File: src/rtl/if_id_fetch_stage.sv
// Instruction-fetch stage and IF/ID pipeline register: PC, redirect/stall/flush handling,
// and combinational field decode of the latched word. Optional counters under FETCH_PERF_CNT_EN.
module if_id_fetch_stage #(
    parameter logic [31:0] PC_RESET   = 32'h0040_0000,
    parameter int          DATA_WIDTH = 32
) (
    input  logic                  clk,
    input  logic                  reset,
    input  logic                  stall,
    input  logic                  flush,
    input  logic                  branch_taken,
    input  logic [DATA_WIDTH-1:0] branch_target,
    input  logic                  jump,
    input  logic [25:0]           jump_index,
    output logic [DATA_WIDTH-1:0] imem_addr,
    input  logic [DATA_WIDTH-1:0] imem_rdata,
    output logic [DATA_WIDTH-1:0] instr_id,
    output logic [DATA_WIDTH-1:0] pc_plus4_id,
    output logic                  valid_id,
    output logic [5:0]            opcode,
    output logic [4:0]            rs,
    output logic [4:0]            rt,
    output logic [4:0]            rd,
    output logic [4:0]            shamt,
    output logic [5:0]            funct,
    output logic [15:0]           imm
`ifdef FETCH_PERF_CNT_EN
    ,
    output logic [31:0]           fetch_count,
    output logic [31:0]           bubble_count
`endif
);

    typedef enum logic {
        BOOT = 1'b0,
        RUN  = 1'b1
    } state_t;

    state_t                  state;
    state_t                  state_next;
    logic [DATA_WIDTH-1:0]   pc;
    logic [DATA_WIDTH-1:0]   pc_next;
    logic [DATA_WIDTH-1:0]   pc_plus4;
    logic                    redirect;
    logic                    latch_fetch;
    logic                    latch_bubble;

    // State register
    always_ff @(posedge clk) begin
        if (reset) begin
            state <= BOOT;
        end else begin
            state <= state_next;
        end
    end

    // Next-state logic: BOOT lasts exactly one cycle, only reset re-enters it
    always_comb begin
        state_next = state;
        case (state)
            BOOT:    state_next = RUN;
            RUN:     state_next = RUN;
            default: state_next = BOOT;
        endcase
    end

    // Output/control logic. During BOOT the ID stage holds a reset bubble, so any
    // redirect/stall/flush it might raise is meaningless and the first fetch always proceeds.
    always_comb begin
        imem_addr    = (state == BOOT) ? PC_RESET : pc;
        pc_plus4     = imem_addr + 32'd4;
        pc_next      = pc;
        redirect     = 1'b0;
        latch_fetch  = 1'b0;
        latch_bubble = 1'b0;
        if (state == BOOT) begin
            pc_next     = pc_plus4;
            latch_fetch = 1'b1;
        end else begin
            if (jump) begin
                pc_next  = {pc_plus4_id[31:28], jump_index, 2'b00};
                redirect = 1'b1;
            end else if (branch_taken) begin
                pc_next  = branch_target & ~32'h3;
                redirect = 1'b1;
            end else if (!stall) begin
                pc_next = pc_plus4;
            end

            // The word fetched alongside a redirect is wrong-path and becomes a bubble
            if (flush || redirect) begin
                latch_bubble = 1'b1;
            end else if (!stall) begin
                latch_fetch = 1'b1;
            end
        end
    end

    always_ff @(posedge clk) begin
        if (reset) begin
            pc <= PC_RESET;
        end else begin
            pc <= pc_next;
        end
    end

    // IF/ID pipeline register
    always_ff @(posedge clk) begin
        if (reset) begin
            instr_id    <= '0;
            pc_plus4_id <= '0;
            valid_id    <= 1'b0;
        end else if (latch_bubble) begin
            instr_id    <= '0;
            pc_plus4_id <= '0;
            valid_id    <= 1'b0;
        end else if (latch_fetch) begin
            instr_id    <= imem_rdata;
            pc_plus4_id <= pc_plus4;
            valid_id    <= 1'b1;
        end
    end

    assign opcode = instr_id[31:26];
    assign rs     = instr_id[25:21];
    assign rt     = instr_id[20:16];
    assign rd     = instr_id[15:11];
    assign shamt  = instr_id[10:6];
    assign funct  = instr_id[5:0];
    assign imm    = instr_id[15:0];

`ifdef FETCH_PERF_CNT_EN
    always_ff @(posedge clk) begin
        if (reset) begin
            fetch_count  <= '0;
            bubble_count <= '0;
        end else begin
            if (latch_fetch) begin
                fetch_count <= fetch_count + 32'd1;
            end
            if (latch_bubble) begin
                bubble_count <= bubble_count + 32'd1;
            end
        end
    end
`endif

endmodule

File: config.mk
export PLATFORM = asap7
export DESIGN_NAME = if_id_fetch_stage
export DESIGN_NICKNAME = d
export VERILOG_FILES = /design/src/rtl/if_id_fetch_stage.sv
export SDC_FILE = /design/constraint.sdc
export NUM_CORES = 1
export LEC_CHECK = 0
export BUFFER_PORTS_ARGS = -buffer_cell BUFx2_ASAP7_75t_R
export CAP_MARGIN = 20
export CORE_ASPECT_RATIO = 0.6
export CORE_MARGIN = 1.2
export CORE_UTILIZATION = 55
export CORNER = BC
export DETAILED_ROUTE_END_ITERATION = 8
export PLACE_DENSITY = 0.86
export SKIP_CTS_REPAIR_TIMING = 1
export SYNTH_ARGS = -nofsm -noshare
export SYNTH_HDL_FRONTEND = slang
export SYNTH_SLANG_ARGS = --single-unit
export TNS_END_PERCENT = 20
File: constraint.sdc
# times in ps, capacitances in fF
create_clock -name clk -period 420 [get_ports clk]
set_input_delay 21 -clock clk [delete_from_list [all_inputs] [get_ports clk]]
set_output_delay 21 -clock clk [all_outputs]
set_load 1 [all_outputs]
# ---- Word-level counts from Yosys, hierarchy flattened
# Cells that the tools add are included.
dict set report totals {
  output_inout_bits 145
  ramBits 0
  reg_bits 98
  mem_count 0
  input_bits 96
  latch_bits 0
  rom_bits 0
  word_cells 23
}
dict set report op_classes {
  order_cmp 0
  n_shift 0
  n_mul 0
  bitwise 0
  mux 14
  n_reduce_logical 2
  add_sub_neg 1
  n_eq_ne 1
  div_mod_pow 0
}
# op n
set op_table {}
lappend op_table {{2-to-1 mux 32 bit} 5}
lappend op_table {{adder 32 x 3 -> 32 bit, second input constant} 1}
lappend op_table {{2-to-1 mux 1 bit} 9}
lappend op_table {{!= test 4 bit, second input constant} 1}
lappend op_table {{OR reduction 2 bit} 1}
lappend op_table {{logical OR 1 bit} 1}

# ---- Depth between registers and ports, before layout
# Gate-level depths: netlist of run 1.
dict set report logic_depth {
  depth_word 7
  ltp_mapped 9
}

# ---- Least setup slack after synthesis of run 1
# OpenSTA, ideal clock, no wires.
dict set report synth_timing {
  path_type {reg-to-reg}
  from {reg pc[3]}
  to {reg pc_plus4_id[31]}
  path_slack_ps 187.0
  setup_ps 10.1
  t_arrival_ps 222.9
  period_less_slack_ps 233.0
  path_buffers 3
  stages_incl_launch_ff 9
  path_cell_list {DFFHQNx1 -> BUFx6f -> OR4x1 -> BUFx6f -> OR3x1 -> BUFx6f -> OR3x2 -> OR5x1 -> OA211x2}
}
dict set report synth_via {
  elab_chain_cells 2
}
# item line_no
set synth_lines {}
lappend synth_lines {{from (decl)} 41} ;# logic [DATA_WIDTH-1:0] pc;
lappend synth_lines {{from (signal assigned)} 103} ;# pc <= pc_next;
lappend synth_lines {{2-to-1 mux 32 bit} 70} ;# imem_addr = (state == BOOT) ? PC_RESET : pc;
lappend synth_lines {{adder 32 x 3 -> 32 bit} 71} ;# pc_plus4 = imem_addr + 32'd4;
lappend synth_lines {{to (signal assigned)} 119} ;# pc_plus4_id <= pc_plus4;
lappend synth_lines {{to (decl)} 18} ;# output logic [DATA_WIDTH-1:0] pc_plus4_id,
# No other way between the ends.
# A chain may end at the register's enable or synchronous reset.

# ---- Worst setup path after layout of run 1
dict set report layout_timing {
  from {reg state}
  to {reg pc_plus4_id[31]}
}
dict set report layout_via {
  elab_chain_cells 2
  word_cells_on_any_way 5
  classes_between {1 x add/sub; 3 x mux; 1 x reduce/logical}
}
# item line_no
set layout_lines {}
lappend layout_lines {{from (decl)} 39} ;# state_t state;
lappend layout_lines {{from (signal assigned)} 53} ;# state <= state_next;
lappend layout_lines {{2-to-1 mux 32 bit / 2-to-1 mux 1 bit (equally long branches)} {70, 76}}
lappend layout_lines {{adder 32 x 3 -> 32 bit / OR reduction 2 bit (equally long branches)} n/a}
# Several ways; a longest one is shown, not always the timed one.

==> flow_summary.ini, run 1 <==
[floorplan]
die_area_sq_um = 219
fp-row-count = 34
start_util_pct = 57.5
pin_count = 241
dieWidth_um = 18.3
fp.dieH_um = 11.9
fp.coreArea_sq_um = 145

[sta]
setup_viol = 0
finalClockSkew_ps = 4.04
slew_headroom_pct = 41.3
worst_pin_slew_ps = 188
holdWs_ps = -0.107
fin_tns_setup_ps = 0
fmax_mhz = 3090
finalHoldViolCount = 1
slew_violations = 0
grt_setup_unrepaired = no
period_minus_slack_ps = 324
timing.final.crit_share_pct = 77.1

[placement]
port_buffers = 238
dp_cells = 889
dpl-instance-area_sq_um = 95.4
place_congestion = 0.596
hpwl_um = 1770

[synthesis]
syn_nets = 780
synth_cells = 684
synth_cell_types = 33
post_synth.cell_area_avg_sq_um = 0.122
synth_area_leaders = DFFHQNx1 34%, BUFx2 8.7%, OR3x1 6.6%, OA211x2 6.4%, INVx1 5.7%
synth_largest_area_cell = DFFHQNx1
ys_ff_latch = 98
seq_area_frac_synth_pct = 34.2
synth_top_area_share_pct = 34.2
netlist_area_sq_um = 83.5
synth_warnings = 1

[drt]
num_vias = 7551
ant_nets = 0
wl_m4_um = 390
dr.pass1.iters = 4
drc_errors = 0
drt_iter0_drc = 227
wl_m2_um = 837
detail_route.wl_per_cell_um = 2.45
wl_um = 2390
vias_per_cell = 7.74
wl_m3_um = 1020

[clock_network]
clk_pin_slew_ps = 22
htreeDepth = 3
clk_path_buf_depth = 2
cts-root-buf = BUFx4
cts_buffers = 9
insertion_delay_ps = 50
clock_sinks = 98
cts_tree = done

[worst_hold_path]
hold_start = jump_index[8]
hp-class = in2reg

[critical_path]
crit_slowest_cell = OR4x2
critical_path.cell_chain = BUFx6f, OR4x2, OR3x1, OR3x2, OR5x1, OA211x2
slowest_delay_ps = 55
end_kind = register
cp_top_family = simple AND/OR/NAND/NOR gates
start_kind = register
worstReg2RegStart = state
setup.worst_path.class = reg2reg
worst-path-max-fanout = 108
cp.required_ps = 470
arrival_ps = 373
startpoint = state
crit_buf_inv = 1

[grt]
grt-ovfl-total = 0
grt_pass1_wl_um = 3480
grt_pass1_vias = 6608
grt_max_degree = 109
grt.total_usage_pct = 12.4

[power_and_ir_drop]
p_int_uw = 628
p_per_area_nw_per_um2 = 8330
pwr-share-seq_pct = 45.1
p_leak_nw = 61.1
combPwrFrac_pct = 22.4
irDropWorstVdd_mv = 3.22
p_clk_share_pct = 32.5
totalPowerFinal_uw = 858
p_switching_uw = 230
switching_share_pct = 26.8

[job]
drv_cap = 0

[run_status]
status = finished with violations
violations = hold timing

[layout]
diodes = 0
design_area_sq_um = 103
syn_to_final_growth_pct = 23.3
drive_gt1_share_pct = 50.5
layout.nets = 998
final_cell_count_no_fill = 975
[path summary, 6_finish.rpt]
kind	endpoint	slack, ps	depth (start not counted)
max	pc_plus4_id[31]	96	6
min	pc[10]	-0.1	4
max reg2reg	pc_plus4_id[31]	96	6
min reg2reg	pc_plus4_id[17]	41	1
[cells in the final DEF (no fill, tap or decap), types with 9 or more instances in the layout]
cell type,synthesis,final
BUFx2,100,311
INVx1,109,109
DFFHQNx1,98,97
OR3x1,63,63
OA211x2,46,46
NOR2x1,37,37
OA21x2,22,22
OR2x2,20,20
AO32x1,18,18
AOI221x1,13,13
OR4x1,12,12
AOI22x1,12,12
OR5x1,11,11
XNOR2x2,11,11
OA22x2,11,11
AO21x1,11,11
AO22x1,10,10
OAI21x1,9,9
OAI22x1,9,9
BUFx4,0,9
[sequential cells by signal (all words and copies together), names as in the netlist]
| register | cells |
|---|---|
| instr_id | 32 |
| state | 1 |
| valid_id | 1 |
| pc | 32 |
| pc_plus4_id | 32 |
[cell families after synthesis]
kind of cell	count (synthesis)	synth area share, %
AO/OA/AOI/OAI	185	28.7
XOR/XNOR	15	2.88
buffers and inverters	213	15.1
flip-flops	98	34.2
AND/OR/NAND/NOR	173	19.1
[through the flow]
| step | util [%] | worst slack (ps) |
|---|---|---|
| 3_3_place_gp | 65.6 | 116 |
| 5_1_grt | 70.9 | 103 |
| 2_1_floorplan | - | 187 |
| 6_report | 70.9 | 96.3 |
| 3_5_place_dp | 65.6 | 112 |
| 4_1_cts | 67.4 | 117 |
[cell usage after synthesis, drive strengths merged]
cell	n
XOR2	4
AOI221	13
OR3	65
DFFHQN	98
OA21	22
OR2	20
NOR3	3
XNOR2	11
AND2	8
OAI22	9
OA211	46
OA22	11
AO222	1
AOI22	12
AO22	10
NAND2	8
AND3	7
AO21	11
AO32	18
NOR2	37
BUF	104
AO221	7
OA222	3
AOI211	7
AOI21	6
OR4	14
OR5	11
OAI21	9
INV	109
[routing by layer]
metal / share of wire, % / track usage [%]
M7: 0 / 0
M6: 0 / 0
M2: 35 / 28.1
M4: 16 / 6.80
M3: 43 / 21.9
M5: 5.9 / 4.20
[cell type report]
| cell class | count | area (sq um) |
|---|---|---|
| inverter | 109 | 4.77 |
| clock inverter | 1 | 0.0729 |
| fill | 751 | 42.3 |
| multi-input combinational | 373 | 42.3 |
| clock buffer | 15 | 2.45 |
| timing repair buffer | 311 | 22.8 |
| sequential | 98 | 28.6 |
| tap | 68 | 1.98 |
[power by group through the flow]
stage          Combinational, mW  Sequential [mW]  Clock, mW
2_1_floorplan              0.128            0.397          0
3_3_place_gp               0.173            0.400          0
3_5_place_dp               0.175            0.400          0
4_1_cts                    0.176            0.387      0.279
6_report                   0.192            0.387      0.279
5_1_grt                    0.200            0.388      0.288
[worst reg2reg max path: cells and delay by family, from the launching register on]
kind	cells	stage delay, ps
DFF	1	46
AOI/OAI and AO/OA	1	27
buffers and inverters	1	34
and+or+nand+nor	4	218
Note: power is estimated with default switching activity, not from simulation.
==> run 2, diff against run 1 <==
- ABC_AREA: unset -> 1
- CORE_UTILIZATION: 55 -> 53
- PLACE_DENSITY: 0.86 -> 0.82
- clock period: 420 -> 317 ps (I/O delays scaled with it)
==> run 2 against run 1 <==
Against the previous run:
- largest power group unchanged
- the run now ends clean
- register-to-register slack worse by 55 ps
- hold slack better by 2.2 ps
- via count increased by 6.4%
==> flow_summary.ini, run 2 <==
[critical_path]
worst-path-max-fanout = 32
setup.worst_path.class = reg2reg
cp.required_ps = 355
r2r_slack_ps = 41
start_kind = register
crit_end = pc[31]
ff2ff_path_depth = 12
arrival_ps = 314
worstReg2RegStart = state
startpoint = state
end_kind = register
r2r-end = pc[31]

[layout]
layout.nets = 1171
syn_to_final_growth_pct = 25.6
drive_gt1_share_pct = 48.0
reg_top3 = instr_id x32, pc x32, pc_plus4_id x32
final_cell_mix = 352 x BUFx2, 116 x INVx1, 97 x DFFHQNx1
diodes = 0
final_common_cell = BUFx2
final_cell_count_no_fill = 1154

[clock_network]
cts_tree = done
insertion_delay_ps = 52
clock_sinks = 98
cts-root-buf = BUFx4
htreeDepth = 3
clk_path_buf_depth = 2
cts_buffers = 9
clk_pin_slew_ps = 26

[synthesis]
synth_cells = 791
synth_area_leaders = DFFHQNx1 30%, OA21x2 9.1%, NAND2x1 7.1%, BUFx2 6.6%, AOI21x1 6.2%
netlist_area_sq_um = 94.3
synthArstFlopShare_pct = 0
syn_nets = 887
yosysMostFrequentCell = INVx1
seq_area_frac_synth_pct = 30.3
post_synth.cell_area_avg_sq_um = 0.119
synthTopCellsByCount = 116 x INVx1, 98 x DFFHQNx1, 85 x BUFx2
synth_largest_area_cell = DFFHQNx1
ys_ff_latch = 98
synth_top_flop_cell = DFFHQNx1
synth_top_area_share_pct = 30.3
synth_cell_types = 29
synth_warnings = 1

[power_and_ir_drop]
p_leak_nw = 69.3
pwr-share-seq_pct = 47.8
irDropWorstVdd_mv = 3.21
p_int_uw = 723
switching_share_pct = 32.1
combPwrFrac_pct = 25.5
p_switching_uw = 342
p_per_area_nw_per_um2 = 8990
p_clk_share_pct = 26.6

[drt]
wl_m3_um = 997
vias_per_cell = 6.96
ant_nets = 0
dr.pass1.iters = 5
wl_m2_um = 1020
drc_errors = 0
wl_um = 2510
wl_m4_um = 387
detail_route.wl_per_cell_um = 2.18
dr.max_layer_used = M5
num_vias = 8035
drt_iter0_drc = 162

[placement]
port_buffers = 238
place_congestion = 0.596
post-place-ws_ps = 53.4
dp_cells = 1024
hpwl_um = 1890

[grt]
grt_pass1_wl_um = 3560
grt-ovfl-total = 0
grt_max_degree = 66
grt.total_usage_pct = 11.2
grt_pass1_vias = 6545

[floorplan]
pin_count = 241
fp.coreArea_sq_um = 172
start_util_pct = 55.0
fp-row-count = 37
dieWidth_um = 19.6
die_area_sq_um = 250
fp.dieH_um = 12.7

[sta]
setup_viol = 0
worst_pin_slew_ps = 136
grt_setup_unrepaired = no
slew_headroom_pct = 57.4
timing.final.ws_setup_ps = 40.9
finalClockSkew_ps = 4.74
finalHoldViolCount = 0
timing.final.crit_share_pct = 87.1
slew_violations = 0
fmax_mhz = 3620
fin_tns_setup_ps = 0
period_minus_slack_ps = 276

[run_status]
status = complete, no violations

[worst_hold_path]
hp-class = in2reg
hold_start = stall

[job]
drv_cap = 0
-- run 2: changes by cell type after synthesis, sizes merged, moves of 19 or more --
cell / delta
OA211: -45
NOR2: +43
AO22: +19
AOI21: +44
NAND2: +75
AO21: +20
OA21: +62
OR3: -65
NAND3: +21
-- run 2: worst max-delay path: stages, from the launching register on --
cell and delay, ps:
DFFHQNx2 44, BUFx6f 32, BUFx6f 31, NOR2x2 19, NAND2x1 15, INVx1 12
NAND2x1 19, NOR2x1 11, NAND2x1 15, INVx1 12, AOI21x1 14, OAI21x1 10
AOI21x1 13
-- run 2: stage by stage --
step                util (%)  cell area (sq um)  power [mW]  hold WS (ps)
floorplan                  -               94.3       0.700          31.4
CTS                     64.2                110        1.03         -22.8
finish                  69.0                118        1.06          2.11
global route            69.0                118        1.09         0.760
detailed placement      63.0                108       0.765          35.4
global placement        63.0                108       0.763          35.4
-- run 2: worst min path at each step --
| stage | to | cells after the start |
|---|---|---|
| 2_1_floorplan | instr_id[23] | 2 |
| 5_1_grt | pc[27] | 5 |
| 3_3_place_gp | pc[9] | 2 |
| 4_1_cts | pc[9] | 2 |
| 6_report | pc[18] | 4 |
| 3_5_place_dp | pc[9] | 2 |
-- run 2: cell type report --
type | instances | area [sq um]
clock buffer | 10 | 1.04
clock inverter | 6 | 1.06
multi-input combinational | 484 | 53.5
inverter | 117 | 5.15
sequential | 98 | 28.6
tap | 74 | 2.16
fill | 886 | 53.1
timing repair buffer | 365 | 27.0
-- run 2: per-layer routing --
metal	GRT usage (%)	vias up
M4	4.24	130
M7	0	-
M2	30.5	4191
M6	0	0
M1	-	3084
M5	3.67	0
M3	17.2	630
-- run 2: cell families after synthesis --
| family | share of synthesized area, % |
|---|---|
| AOI/OAI and AO/OA | 29.0 |
| xor gates and xnor gates | 1.55 |
| buffers and inverters | 13.1 |
| DFF | 30.3 |
| and+or+nand+nor | 26.1 |
-- run 2: power groups by stage --
stage	clock network, mW	logic (mW)	registers, mW
3_5_place_dp	0	0.237	0.527
5_1_grt	0.297	0.284	0.511
3_3_place_gp	0	0.236	0.527
6_report	0.284	0.272	0.509
4_1_cts	0.284	0.238	0.509
2_1_floorplan	0	0.175	0.526
